[src/rtl/xspi_pkg.sv]
// xspi_pkg: shared definitions for the oversampling xSPI slave PHY.
//   - bus-width (mode) encodings carried on txnmode_i
//   - PHY state enumeration
//   - helpers mapping a mode to bits-per-beat and to the lanes it drives
package xspi_pkg;

  localparam logic [1:0] XSPI_MODE_SINGLE = 2'b00;
  localparam logic [1:0] XSPI_MODE_DUAL   = 2'b01;
  localparam logic [1:0] XSPI_MODE_QUAD   = 2'b10;

  typedef enum logic [1:0] {
    DESEL = 2'b00,
    SEL   = 2'b01,
    RX    = 2'b10,
    TX    = 2'b11
  } xspi_state_t;

  // Bits transferred per SCK beat; 0 flags the reserved encoding.
  function automatic logic [2:0] xspi_bpb(input logic [1:0] mode);
    case (mode)
      XSPI_MODE_SINGLE: xspi_bpb = 3'd1;
      XSPI_MODE_DUAL:   xspi_bpb = 3'd2;
      XSPI_MODE_QUAD:   xspi_bpb = 3'd4;
      default:          xspi_bpb = 3'd0;
    endcase
  endfunction

  // Lanes driven while transmitting. Single-bit transmit uses sio[1]
  // (classic MISO position), so its mask differs from its receive lane.
  function automatic logic [3:0] xspi_tx_lanes(input logic [1:0] mode);
    case (mode)
      XSPI_MODE_SINGLE: xspi_tx_lanes = 4'b0010;
      XSPI_MODE_DUAL:   xspi_tx_lanes = 4'b0011;
      XSPI_MODE_QUAD:   xspi_tx_lanes = 4'b1111;
      default:          xspi_tx_lanes = 4'b0000;
    endcase
  endfunction

endpackage

[src/rtl/xspi_sync.sv]
// xspi_sync: brings the raw SCK/SCE/SIO pins into the clk domain.
//   clk, rst_n             system clock, async active-low reset
//   sck, sce, sio[3:0]     raw pins
//   sck_rise, sck_fall     one-clk pulses on synchronised SCK edges
//   sce_level              synchronised chip-enable level
//   sce_rise, sce_fall     one-clk pulses on synchronised SCE edges
//   sio_sync[3:0]          synchronised data lanes
// SIO uses the same depth as SCK, so the lane value seen with a rise
// pulse is the one present at the pins when SCK rose.
module xspi_sync #(
  parameter int SYNC_STAGES = 2
) (
  input  logic       clk,
  input  logic       rst_n,
  input  logic       sck,
  input  logic       sce,
  input  logic [3:0] sio,
  output logic       sck_rise,
  output logic       sck_fall,
  output logic       sce_level,
  output logic       sce_rise,
  output logic       sce_fall,
  output logic [3:0] sio_sync
);

  logic [SYNC_STAGES-1:0] sck_pipe;
  logic [SYNC_STAGES-1:0] sce_pipe;
  logic [3:0]             sio_pipe [SYNC_STAGES];
  logic                   sck_dly;
  logic                   sce_dly;
  logic                   sck_s;
  logic                   sce_s;

  always_ff @(posedge clk or negedge rst_n) begin
    if (!rst_n) begin
      sck_pipe <= '0;
      sce_pipe <= '0;
      sck_dly  <= 1'b0;
      sce_dly  <= 1'b0;
      for (int i = 0; i < SYNC_STAGES; i++) sio_pipe[i] <= '0;
    end else begin
      sck_pipe <= {sck_pipe[SYNC_STAGES-2:0], sck};
      sce_pipe <= {sce_pipe[SYNC_STAGES-2:0], sce};
      sck_dly  <= sck_s;
      sce_dly  <= sce_s;
      sio_pipe[0] <= sio;
      for (int i = 1; i < SYNC_STAGES; i++) sio_pipe[i] <= sio_pipe[i-1];
    end
  end

  assign sck_s     = sck_pipe[SYNC_STAGES-1];
  assign sce_s     = sce_pipe[SYNC_STAGES-1];
  assign sck_rise  = sck_s & ~sck_dly;
  assign sck_fall  = ~sck_s & sck_dly;
  assign sce_level = sce_s;
  assign sce_rise  = sce_s & ~sce_dly;
  assign sce_fall  = ~sce_s & sce_dly;
  assign sio_sync  = sio_pipe[SYNC_STAGES-1];

endmodule

[src/rtl/xspi_phy_os.sv]
// xspi_phy_os: oversampling xSPI slave PHY, fully in the clk domain.
//   clk_i, rst_ni          system clock (>= 4x SCK), async active-low reset
//   sck_i, sce_i, sio_i    raw pins from the pads
//   sio_o, sio_oe          lane data / per-lane output enable to the pads
//   txnstart_i             strobe arming a phase of txnbc_i beats in
//                          txnmode_i width and txndir_i direction
//   txndata_i / txndata_o  right-justified transmit / receive data
//   txndone_o, txnabort_o, txnerr_o  one-clk status pulses
//   busy_o, sel_o          phase active / selected
module xspi_phy_os
  import xspi_pkg::*;
#(
  parameter int DATA_BITS        = 32,
  parameter int CYCLE_COUNT_BITS = 8,
  parameter int SYNC_STAGES      = 2
) (
  input  logic                        clk_i,
  input  logic                        rst_ni,
  input  logic                        sck_i,
  input  logic                        sce_i,
  input  logic [3:0]                  sio_i,
  output logic [3:0]                  sio_o,
  output logic [3:0]                  sio_oe,
  input  logic                        txnstart_i,
  input  logic [CYCLE_COUNT_BITS-1:0] txnbc_i,
  input  logic [1:0]                  txnmode_i,
  input  logic                        txndir_i,
  input  logic [DATA_BITS-1:0]        txndata_i,
  output logic [DATA_BITS-1:0]        txndata_o,
  output logic                        txndone_o,
  output logic                        txnabort_o,
  output logic                        txnerr_o,
  output logic                        busy_o,
  output logic                        sel_o
);

  logic       sck_rise, sck_fall, sce_level, sce_rise, sce_fall;
  logic [3:0] sio_s;

  xspi_sync #(.SYNC_STAGES(SYNC_STAGES)) u_sync (
    .clk       (clk_i),
    .rst_n     (rst_ni),
    .sck       (sck_i),
    .sce       (sce_i),
    .sio       (sio_i),
    .sck_rise  (sck_rise),
    .sck_fall  (sck_fall),
    .sce_level (sce_level),
    .sce_rise  (sce_rise),
    .sce_fall  (sce_fall),
    .sio_sync  (sio_s)
  );

  xspi_state_t                 state_reg, state_next;
  logic [CYCLE_COUNT_BITS-1:0] beat_reg, beat_next;
  logic [CYCLE_COUNT_BITS-1:0] bc_reg, bc_next;
  logic [1:0]                  mode_reg, mode_next;
  logic [DATA_BITS-1:0]        rx_reg, rx_next;
  logic [DATA_BITS-1:0]        tx_reg, tx_next;
  logic [3:0]                  oe_reg, oe_next;
  logic                        done_reg, done_next;
  logic                        abort_reg, abort_next;
  logic                        err_reg, err_next;

  // Start qualification, evaluated on the requested mode/count.
  logic [31:0]          req_bits;
  logic [31:0]          tx_shamt;
  logic                 start_ok;
  logic [DATA_BITS-1:0] tx_load;

  assign req_bits = 32'(txnbc_i) * 32'(xspi_bpb(txnmode_i));
  assign start_ok = (txnbc_i != '0) && (txnmode_i != 2'b11) &&
                    (req_bits <= 32'(DATA_BITS));
  // Left-align so the first beat sits in the MSBs of the shifter.
  assign tx_shamt = 32'(DATA_BITS) - req_bits;
  assign tx_load  = txndata_i << tx_shamt;

  // Lane routing for the active phase width.
  logic [2:0]  cur_bpb;
  logic [3:0]  rx_lanes;
  logic [3:0]  tx_drive;
  logic [CYCLE_COUNT_BITS-1:0] beat_inc;

  assign cur_bpb  = xspi_bpb(mode_reg);
  assign beat_inc = beat_reg + 1'b1;

  always_comb begin
    rx_lanes = 4'b0000;
    tx_drive = 4'b0000;
    case (mode_reg)
      XSPI_MODE_SINGLE: begin
        rx_lanes = {3'b000, sio_s[0]};
        tx_drive = {2'b00, tx_reg[DATA_BITS-1], 1'b0};
      end
      XSPI_MODE_DUAL: begin
        rx_lanes = {2'b00, sio_s[1:0]};
        tx_drive = {2'b00, tx_reg[DATA_BITS-1 -: 2]};
      end
      XSPI_MODE_QUAD: begin
        rx_lanes = sio_s;
        tx_drive = tx_reg[DATA_BITS-1 -: 4];
      end
      default: begin
        rx_lanes = 4'b0000;
        tx_drive = 4'b0000;
      end
    endcase
  end

  always_ff @(posedge clk_i or negedge rst_ni) begin
    if (!rst_ni) begin
      state_reg <= DESEL;
      beat_reg  <= '0;
      bc_reg    <= '0;
      mode_reg  <= XSPI_MODE_SINGLE;
      rx_reg    <= '0;
      tx_reg    <= '0;
      oe_reg    <= '0;
      done_reg  <= 1'b0;
      abort_reg <= 1'b0;
      err_reg   <= 1'b0;
    end else begin
      state_reg <= state_next;
      beat_reg  <= beat_next;
      bc_reg    <= bc_next;
      mode_reg  <= mode_next;
      rx_reg    <= rx_next;
      tx_reg    <= tx_next;
      oe_reg    <= oe_next;
      done_reg  <= done_next;
      abort_reg <= abort_next;
      err_reg   <= err_next;
    end
  end

  always_comb begin
    state_next = state_reg;
    beat_next  = beat_reg;
    bc_next    = bc_reg;
    mode_next  = mode_reg;
    rx_next    = rx_reg;
    tx_next    = tx_reg;
    oe_next    = oe_reg;
    done_next  = 1'b0;
    abort_next = 1'b0;
    err_next   = 1'b0;

    if (sce_fall) begin
      // Deselect overrides everything, including a coincident start.
      state_next = DESEL;
      oe_next    = 4'b0000;
      if (state_reg == RX || state_reg == TX) abort_next = 1'b1;
      if (txnstart_i) err_next = 1'b1;
    end else begin
      case (state_reg)
        DESEL: if (sce_rise) state_next = SEL;
        RX: begin
          if (sck_rise) begin
            rx_next   = (rx_reg << cur_bpb) | DATA_BITS'(rx_lanes);
            beat_next = beat_inc;
            if (beat_inc == bc_reg) begin
              done_next  = 1'b1;
              state_next = SEL;
            end
          end
        end
        TX: begin
          if (sck_rise) begin
            beat_next = beat_inc;
          end else if (sck_fall && beat_reg != '0) begin
            // A zero beat count means no rise yet: a leading fall
            // (SCK idling high) must not advance the shifter.
            if (beat_reg == bc_reg) begin
              done_next  = 1'b1;
              state_next = SEL;
            end else begin
              tx_next = tx_reg << cur_bpb;
            end
          end
        end
        default: ;
      endcase

      if (txnstart_i) begin
        if (state_reg != SEL || !start_ok) begin
          err_next = 1'b1;
        end else begin
          beat_next = '0;
          bc_next   = txnbc_i;
          mode_next = txnmode_i;
          if (txndir_i) begin
            state_next = TX;
            tx_next    = tx_load;
            oe_next    = xspi_tx_lanes(txnmode_i);
          end else begin
            state_next = RX;
            rx_next    = '0;
            tx_next    = '0;
            oe_next    = 4'b0000;
          end
        end
      end
    end
  end

  assign sio_o      = tx_drive & oe_reg;
  assign sio_oe     = oe_reg;
  assign txndata_o  = rx_reg;
  assign txndone_o  = done_reg;
  assign txnabort_o = abort_reg;
  assign txnerr_o   = err_reg;
  assign busy_o     = (state_reg == RX) || (state_reg == TX);
  assign sel_o      = sce_level && (state_reg != DESEL);

endmodule

[config.mk]
export PLATFORM = ihp-sg13g2
export DESIGN_NAME = xspi_phy_os
export DESIGN_NICKNAME = d
export VERILOG_FILES = /design/src/rtl/xspi_pkg.sv /design/src/rtl/xspi_sync.sv /design/src/rtl/xspi_phy_os.sv
export SDC_FILE = /design/constraint.sdc
export NUM_CORES = 1
export LEC_CHECK = 0
export ABC_AREA = 1
export BUFFER_PORTS_ARGS = -buffer_cell sg13g2_buf_4
export CAP_MARGIN = 20
export CORE_ASPECT_RATIO = 1.5
export CORE_MARGIN = 35
export CORE_UTILIZATION = 34
export DETAILED_ROUTE_END_ITERATION = 10
export SLEW_MARGIN = 30
export SYNTH_ARGS = -nofsm -noshare
export SYNTH_HDL_FRONTEND = slang
export SYNTH_SLANG_ARGS = --single-unit
export TNS_END_PERCENT = 5
[constraint.sdc]
create_clock -name clk_i -period 2.1 [get_ports clk_i]
set_clock_uncertainty 0.15 [all_clocks]
set_input_delay 0.315 -clock clk_i [delete_from_list [all_inputs] [get_ports clk_i]]
set_output_delay 0.315 -clock clk_i [all_outputs]
set_load 0.01 [all_outputs]
==> results of run 1 <==
[path summary, 6_finish.rpt]
kind,depth (start not counted),end,slack [ns]
setup / recovery,15,tx_reg[29],0.13
hold / removal,0,u_sync.sio_sync[1],0.04
setup reg to reg,12,tx_reg[26],0.18
hold reg to reg,0,u_sync.sio_sync[1],0.04
max in group asynchronous,3,txndata_o[3],1.18
min in group asynchronous,1,tx_reg[31],0.09
[stage by stage]
step                      instance area, um^2   TNS [ns]
after floorplan                         14800  -0.000204
after global placement                  17500     -0.331
after detailed placement                17500      -1.80
after CTS                               18400          0
after global routing                    18400   -0.00559
final                                   18400          0
[area by class of cell]
| cell class | instances | area, um^2 | area share [%] |
|---|---|---|---|
| repair buffers | 340 | 3520 | 19.1 |
| flip-flops and latches | 104 | 5090 | 27.7 |
| clock buffers | 17 | 749 | 4.07 |
| clock inverters | 8 | 43.5 | 0.237 |
| multi-input cells | 935 | 8370 | 45.5 |
| inverters | 112 | 631 | 3.43 |
[power breakdown]
| group | internal [mW] | switching [mW] |
|---|---|---|
| registers | 3.62 | 0.552 |
| clock network | 1.15 | 0.613 |
| logic | 1.49 | 2.10 |
[cell families (layout without fill, tap and decap cells)]
kind of cell           after synthesis  after routing  share of synthesized area [%]
multiplexers                         5              5                          0.613
flip-flops                         104            104                           34.4
AO/OA/AOI/OAI                      319            319                           21.4
AND/OR/NAND/NOR                    597            597                           33.1
buffers and inverters              201            477                           9.04
XOR/XNOR                            14             14                           1.37
[metal layers]
| metal | vias up | global-route usage, % | part of all wire (%) |
|---|---|---|---|
| Metal5 | - | 0 | 0 |
| Metal4 | 2 | 0.315 | 7.8 |
| Metal2 | 4556 | 18.3 | 51 |
| Metal1 | 4877 | - | - |
| Metal3 | 485 | 10.2 | 42 |
[timing repair]
action | in CTS | in global routing
hold buffers | 6 | 0
endpoints found under the setup margin | 0 | 4
gates resized for setup | 0 | 2
setup buffers | 0 | 1
endpoints found under the hold margin | 6 | 0
[layout by cell type, fill, tap and decap left out, drive strengths merged]
| cell | count |
|---|---|
| nand2b | 12 |
| a21o | 8 |
| nand3 | 171 |
| mux2 | 5 |
| dlygate4sd3 | 6 |
| and2 | 2 |
| xor2 | 6 |
| nor2b | 23 |
| a22oi | 77 |
| dfrbpq | 104 |
| and3 | 5 |
| nand4 | 15 |
| nand3b | 6 |
| nor4 | 2 |
| nor2 | 98 |
| a221oi | 20 |
| nor3 | 16 |
| o21ai | 136 |
| a21oi | 78 |
| nand2 | 247 |
| inv | 120 |
| xnor2 | 8 |
| buf | 351 |
[critical path, stage by stage]
cell and delay [ns]:
buf_4 0.09, nor2_2 0.06, nand2_1 0.05, nand3_1 0.13, nor2_2 0.10, buf_1 0.12
xor2_1 0.14, buf_4 0.14, buf_2 0.07, buf_1 0.12, buf_1 0.20, nand3_1 0.21
nand3_1 0.09, nor2b_1 0.14, nor2_1 0.05
==> metrics.yaml, run 1 <==
worst_pin_slew_ns: 0.296
fillCellCount: 2744
gp_congestion: 0.505
wl_metal2_mm: 21.3
cts_buffers: 17
ys_ff_latch: 104
final_util_pct: 43.4
crit_path_end_kind: "register"
diodes: 0
die_h_um: 326
finalHoldViolCount: 0
ys.flop_type: "dfrbpq_1"
ant_nets: 0
grt_overflow: 0
nets: 1562
routed_via_density: 6.54
clock.fmax_ghz: 0.506
drv_fanout: 1
dp_cells: 1484
rsz0062_at_grt: "true"
mappedNetlistNets: 1292
rows: 66
grt_pass1_wl_mm: 64.4
setup_violations: 0
place_ws_ns: -0.134
whs_ns: 0.0385
maxSlewHeadroom_pct: 88.2
synth.top_cell.area_share_pct: 34.4
hp-start: "u_sync.sio_pipe[5]"
p_total_mw: 9.54
first_global_vias: 9322
core_area_um2: 42400
cp-start-kind: "input port"
ys_types: 30
metal3WireLength_mm: 17.5
crit_type: "in -> reg"
antenna_found_initial: 0
r2r_start: "beat_reg[7]"
ir_worst_vdd_mv: 16.3
cts_buffer_depth: 2
slew_viol_final: 0
die_w_um: 240
yosysTopAreaCell: "dfrbpq_1"
synth_area_leaders: "dfrbpq_1 (34%), nand2_1 (12%), nand3_1 (10%)"
pin_count: 97
drv_cap: 0
clk_latency_ns: 0.30
startpoint: "txnmode_i[0]"
fin_ws_ns: 0.126
dr.pass1.iters: 4
synth_cells: 1240
post-route-min-period_ns: 1.97
cts.sinks: 104
critPathRequiredTime_ns: 2.14
dieArea_um2: 78200
yosys_warnings: 1
well_tap_count: 0
wire_per_inst_um: 27.7
routed-wl-metal4_mm: 3.29
h-tree-depth: 4
dr_total_vias: 9920
violations: "max-fanout violations"
wl_mm: 42.0
cts_tree: "built"
seq_area_frac_synth_pct: 34.4
area_growth_pct: 24.4
synthTopCellsByCount: "nand2_1 (244), nand3_1 (171), o21ai_1 (136)"
drc_errors: 0
drt-initial-drc-count: 920
cts.clk_slew.worst_paths_ns: 0.03
final_cells: 1516
worstPathMaxFanout: 8
groute.usage.overall_pct: 7.00
syn_area_um2: 14800
root_buffer: "buf_8"
p_leak_nw: 1580
postSynthAreaPerCell_um2: 11.9
status: "finished, violations left"
final_layout_size_suffix_gt1_share_pct: 12.5
synthMostInstantiatedCell: "nand2_1"
p_per_area_nw_per_um2: 518
portBuffers: 96
min_path_type: "reg -> reg"
hpwl_mm: 34.9
arrival_ns: 2.01
start_util_pct: 34.9
grt_max_degree: 17
fin_crit_sh_pct: 94.0
Power figures use the tool's default switching activity.
==> run 2, diff against run 1 <==
Settings changed: ABC_AREA 1 to not set, CTS_BUF_LIST set to sg13g2_buf_4 sg13g2_buf_8.
==> run 2 against run 1 <==
Sequential power shrank 13%. Clock power decreased by 38%. Maximum frequency grew 0.84%. Non-clock buffer count decreased by 61. The flow still finishes with violations (max-fanout violations). Largest power group unchanged. Die area rose by 2.2%. Setup slack gained 0.016 ns. Global-route usage fell by 0.68 points.
==> metrics.yaml, run 2 <==
top_usage_layer: "Metal2"
cts.clk_slew.worst_paths_ns: 0.03
cts_buffer_depth: 2
dieArea_um2: 80000
portBuffers: 96
fin_ws_ns: 0.142
die_h_um: 329
final_util_pct: 40.6
ys_types: 36
rows: 67
cpLargestDelayFamily: "compound AO/OA/AOI/OAI gates"
maxSlewHeadroom_pct: 84.4
synth.top_cell.area_share_pct: 33.4
grt_pass1_wl_mm: 58.0
max_stage_delay_ns: 0.22
crit_path_end_kind: "register"
routed_via_density: 7.02
violations: "max-fanout violations"
fin_crit_sh_pct: 93.2
status: "finished, violations left"
finalHoldViolCount: 0
seq_area_frac_synth_pct: 33.4
mappedNetlistNets: 1024
slowest_stage: "dfrbpq_1"
final_common_cell: "buf_1"
min_path_type: "reg -> reg"
worstPathMaxFanout: 8
synthMostInstantiatedCell: "dfrbpq_1"
r2r-end: "tx_reg[4]"
p_per_area_nw_per_um2: 423
diodes: 0
yosys_warnings: 1
use_metal2_pct: 16.7
nets: 1221
start_util_pct: 34.8
well_tap_count: 0
hpwl_mm: 31.5
ys_ff_latch: 104
final_cell_mix: "buf_1 (144), dfrbpq_1 (104), buf_4 (99)"
design_area_um2: 17700
path_buf_inv: 2
syn_area_um2: 15200
clock.fmax_ghz: 0.511
rsz0062_at_grt: "false"
place_ws_ns: 0.00318
dr.pass1.iters: 5
cp-start-kind: "register"
ys.flop_type: "dfrbpq_1"
p_leak_nw: 1720
grtUsagemetal3_pct: 9.04
wl_mm: 38.3
multiInputGateArea_um2: 8910
fillCellCount: 2780
setup_violations: 0
die_w_um: 243
final-seq-area_um2: 5090
dr_total_vias: 8246
r2r_cells: 10
first_global_vias: 8049
worst_pin_slew_ns: 0.392
pin_count: 97
grt_use_metal4_pct: 0.394
critPathRequiredTime_ns: 2.05
crit_chain: "xnor2_1 -> nand4_1 -> o21ai_1 -> or2_2 -> nor2_1 -> o21ai_1 -> buf_4 -> buf_2 -> a22oi_1 -> o21ai_1"
setup_tns_ns: 0
cp_common_cell: "o21ai_1"
drt-initial-drc-count: 555
core_area_um2: 43800
cp_num_cells: 10
antenna_found_initial: 0
ir_worst_vdd_mv: 8.53
r2r_start: "beat_reg[7]"
gp_congestion: 0.535
drv_fanout: 1
drc_errors: 0
wire_per_inst_um: 32.6
synth_cells: 972
grt_max_degree: 17
groute.usage.overall_pct: 6.32
final_layout_size_suffix_gt1_share_pct: 13.4
startpoint: "beat_reg[7]"
yosysTopAreaCell: "dfrbpq_1"
root_buffer: "buf_8"
h-tree-depth: 4
drv_cap: 0
crit_type: "reg -> reg"
grt_overflow: 0
arrival_ns: 1.91
dpl_cell_area_um2: 17200
hp-start: "u_sync.sck_pipe[0]"
synthTopCellsByCount: "dfrbpq_1 (104), o21ai_1 (79), nand2_1 (77)"
cts_tree: "built"
postSynthAreaPerCell_um2: 15.7
worst-r2r-setup-slack_ns: 0.14
p_total_mw: 7.50
area_growth_pct: 16.5
crit_end: "tx_reg[4]"
post-route-min-period_ns: 1.96
cts.sinks: 104
cts_buffers: 17
clk_latency_ns: 0.24
slew_viol_final: 0
ant_nets: 0
synth_area_leaders: "dfrbpq_1 (33%), mux4_1 (12%), mux2_1 (8.8%)"
run 2: changes by cell type after synthesis, moves of 11 or more:
cell and change:
nand2_1 -167, nand3_1 -139, mux2_1 +69, o21ai_1 -57, inv_1 -55, mux4_1 +47, nor2_1 -35, buf_2 +33
buf_1 -32, and2_1 +18, nor3_1 +16, a22oi_1 -15, nor2b_1 +11
run 2: worst min-delay path by stage:
stage,endpoint,cells after the start
CTS,u_sync.sio_pipe[7],1
detailed placement,u_sync.sio_sync[3],0
global route,u_sync.sck_pipe[1],0
finish,u_sync.sck_pipe[1],0
global placement,u_sync.sio_sync[1],0
floorplan,u_sync.sce_pipe[1],0
run 2: cell type report:
type | instances | share of cell area, %
multi-input cells | 716 | 50.2
clock buffers | 17 | 2.26
repair buffers | 279 | 17.1
clock inverters | 8 | 0.245
flip-flops and latches | 104 | 28.7
inverters | 51 | 1.56
run 2: power by group:
group / switching (mW) / total [mW] / internal, mW
clock network: 0.493 / 1.10 / 0.602
registers: 0.370 / 3.64 / 3.27
logic: 1.35 / 2.77 / 1.41
total: 2.22 / 7.50 / 5.28
run 2: kinds of logic after synthesis:
logic type | count (synthesis) | synth area share (%)
simple gates | 321 | 18.7
compound gates | 253 | 17.1
buf+inv | 152 | 8.15
mux | 121 | 20.6
flops | 104 | 33.4
xor+xnor | 21 | 2.00
run 2: through the flow:
stage               std cells  hold WS, ns
floorplan                 972       0.0336
global placement         1144       0.0356
detailed placement       1144       0.0342
CTS                      1169      0.00280
global route             1175       0.0489
finish                   1175       0.0461
run 2: timing repair:
item	CTS	global route
resized for setup	0	2
endpoints found under the hold margin	0	6
hold buffers	0	6
setup buffers	0	0
setup endpoints to repair	0	8
run 2: metal layers:
| layer | routed length (um) | share of wire, % | vias up |
|---|---|---|---|
| Metal1 | - | - | 4071 |
| Metal2 | 20000 | 52 | 3866 |
| Metal3 | 15900 | 41 | 302 |
| Metal4 | 2420 | 6.3 | 7 |
| Metal5 | 32 | 0.084 | - |
run 2: worst reg2reg max path: cells and delay by family (launching register included):
kind	cells	stage delay [ns]
flip-flops	1	0.22
XOR/XNOR	1	0.18
buffers and inverters	2	0.33
AND/OR/NAND/NOR	3	0.42
AO/OA/AOI/OAI	4	0.54
==> run 3, diff against run 2 <==
Settings changed: CTS_CLUSTER_DIAMETER set to 40.
Clock period 2.1 ns to 1.9 ns, I/O delays scaled along.
==> run 3 against run 2 <==
Utilization is 2.4 points higher. Register-to-register slack worse by 0.06 ns. Combinational power is 16% higher. Power is 12% higher. Critical path depth stayed put. Cell count is 8.6% higher. Largest cell class unchanged. The run still ends with max-fanout violations unresolved. Global-route usage is 0.054 points lower. Critical path type unchanged.
==> metrics.yaml, run 3 (synthesis results as in run 2) <==
cts_tree: "built"
first_global_vias: 8284
cts.clk_slew.worst_paths_ns: 0.03
ant_nets: 0
wl_mm: 38.3
hpwl_mm: 32.0
core_area_um2: 43800
arrival_ns: 1.76
maxSlewHeadroom_pct: 82.6
routed_via_density: 6.67
dr_total_vias: 8510
startpoint: "beat_reg[1]"
min_path_type: "reg -> reg"
finalHoldViolCount: 0
pin_count: 97
cts_buffers: 17
r2r-end: "tx_reg[26]"
slew_viol_final: 0
dr.pass1.iters: 4
violations: "max-fanout violations"
worst_pin_slew_ns: 0.436
diodes: 0
critPathRequiredTime_ns: 1.85
setup_tns_ns: 0
worstPathMaxFanout: 8
final_cell_mix: "buf_1 (207), buf_4 (110), dfrbpq_1 (101)"
area_growth_pct: 23.4
groute.usage.overall_pct: 6.27
p_leak_nw: 1660
worst-r2r-setup-slack_ns: 0.08
final_common_cell: "buf_1"
final-seq-area_um2: 5100
routed-wl-metal4_mm: 2.03
grt_pass1_wl_mm: 58.2
multiInputGateArea_um2: 8920
drv_cap: 0
final_layout_size_suffix_gt1_share_pct: 15.8
design_area_um2: 18800
dieArea_um2: 80000
crit_type: "reg -> reg"
wire_per_inst_um: 30.0
gp_congestion: 0.526
clk_latency_ns: 0.24
die_h_um: 329
ir_worst_vdd_mv: 13.0
rows: 67
grt_max_degree: 17
r2r_start: "beat_reg[1]"
start_util_pct: 34.8
r2r_cells: 10
clock.fmax_ghz: 0.551
status: "finished, violations left"
p_per_area_nw_per_um2: 448
root_buffer: "buf_8"
h-tree-depth: 4
cts.sinks: 104
nets: 1322
crit_path_end_kind: "register"
drc_errors: 0
well_tap_count: 0
wl_metal2_mm: 20.4
cp-start-kind: "register"
post-route-min-period_ns: 1.82
fillCellCount: 2726
die_w_um: 243
dpl_cell_area_um2: 18200
rsz0062_at_grt: "true"
fin_crit_sh_pct: 95.6
drt-initial-drc-count: 618
portBuffers: 96
grt_overflow: 0
antenna_found_initial: 0
metal3WireLength_mm: 15.9
drv_fanout: 1
crit_end: "tx_reg[26]"
setup_violations: 0
cts_buffer_depth: 2
run 3: cell count changes in the layout (fill, tap and decap cells not counted), moves of 3 or more:
cell | previous run | this run
buf_1 | 144 | 207
buf_2 | 18 | 35
buf_4 | 99 | 110
buf_8 | 29 | 38
dfrbpq_1 | 104 | 101
dfrbpq_2 | 0 | 3
run 3: repair_timing:
action | in CTS | in global routing
setup buffers | 0 | 4
endpoints found under the setup margin | 0 | 23
gates resized for setup | 0 | 10
hold buffers | 6 | 0
endpoints found under the hold margin | 6 | 0
run 3: how the worst min path moves through the flow:
stage / startpoint / to / slack [ns] / depth (start not counted)
after global routing: txnstart_i / txnerr_o / 0.04 / 2
after CTS: txnstart_i / txnerr_o / 0.05 / 2
after detailed placement: u_sync.sio_pipe[7] / u_sync.sio_sync[3] / 0.04 / 0
after global placement: u_sync.sio_pipe[5] / u_sync.sio_sync[1] / 0.04 / 0
after floorplan: u_sync.sce_pipe[0] / u_sync.sce_pipe[1] / 0.03 / 0
final: u_sync.sck_pipe[0] / u_sync.sck_pipe[1] / 0.05 / 0
run 3: layout make-up:
type	count	share of cell area [%]
Multi-Input combinational cell	716	47.5
Sequential cell	104	27.1
Timing Repair Buffer	380	21.6
Clock buffer	17	2.13
Inverter	51	1.48
Clock inverter	8	0.232
run 3: metal layers:
metal   track usage [%]  share of wire [%]  vias to the layer above
Metal5                0                  0                        -
Metal4            0.291                5.3                        0
Metal3             9.10                 42                      312
Metal2             16.4                 53                     3924
Metal1                -                  -                     4274
run 3: worst max-delay path, stage by stage (launching register included):
cell	delay [ns]
dfrbpq_1	0.24
xnor2_1	0.12
nand4_1	0.18
o21ai_1	0.18
or2_1	0.18
buf_8	0.11
buf_2	0.10
nor2_1	0.07
a221oi_1	0.15
o21ai_1	0.09
a22oi_1	0.11
run 3: power by group:
part,total (mW),switching (mW),internal (mW)
clock network,1.22,0.550,0.666
registers,3.99,0.376,3.62
logic,3.21,1.56,1.66
total,8.42,2.48,5.94
run 3: through the flow:
step	std cells	power, mW	setup slack [ns]	hold slack (ns)	util, %
global placement	1241	7.13	-0.0609	0.0358	41.5
CTS	1272	8.40	0.0254	0.0484	42.8
floorplan	972	6.09	0.0231	0.0336	-
detailed placement	1241	7.17	-0.100	0.0360	41.5
global route	1276	8.83	-0.0105	0.0443	43.0
finish	1276	8.42	0.0837	0.0468	43.0
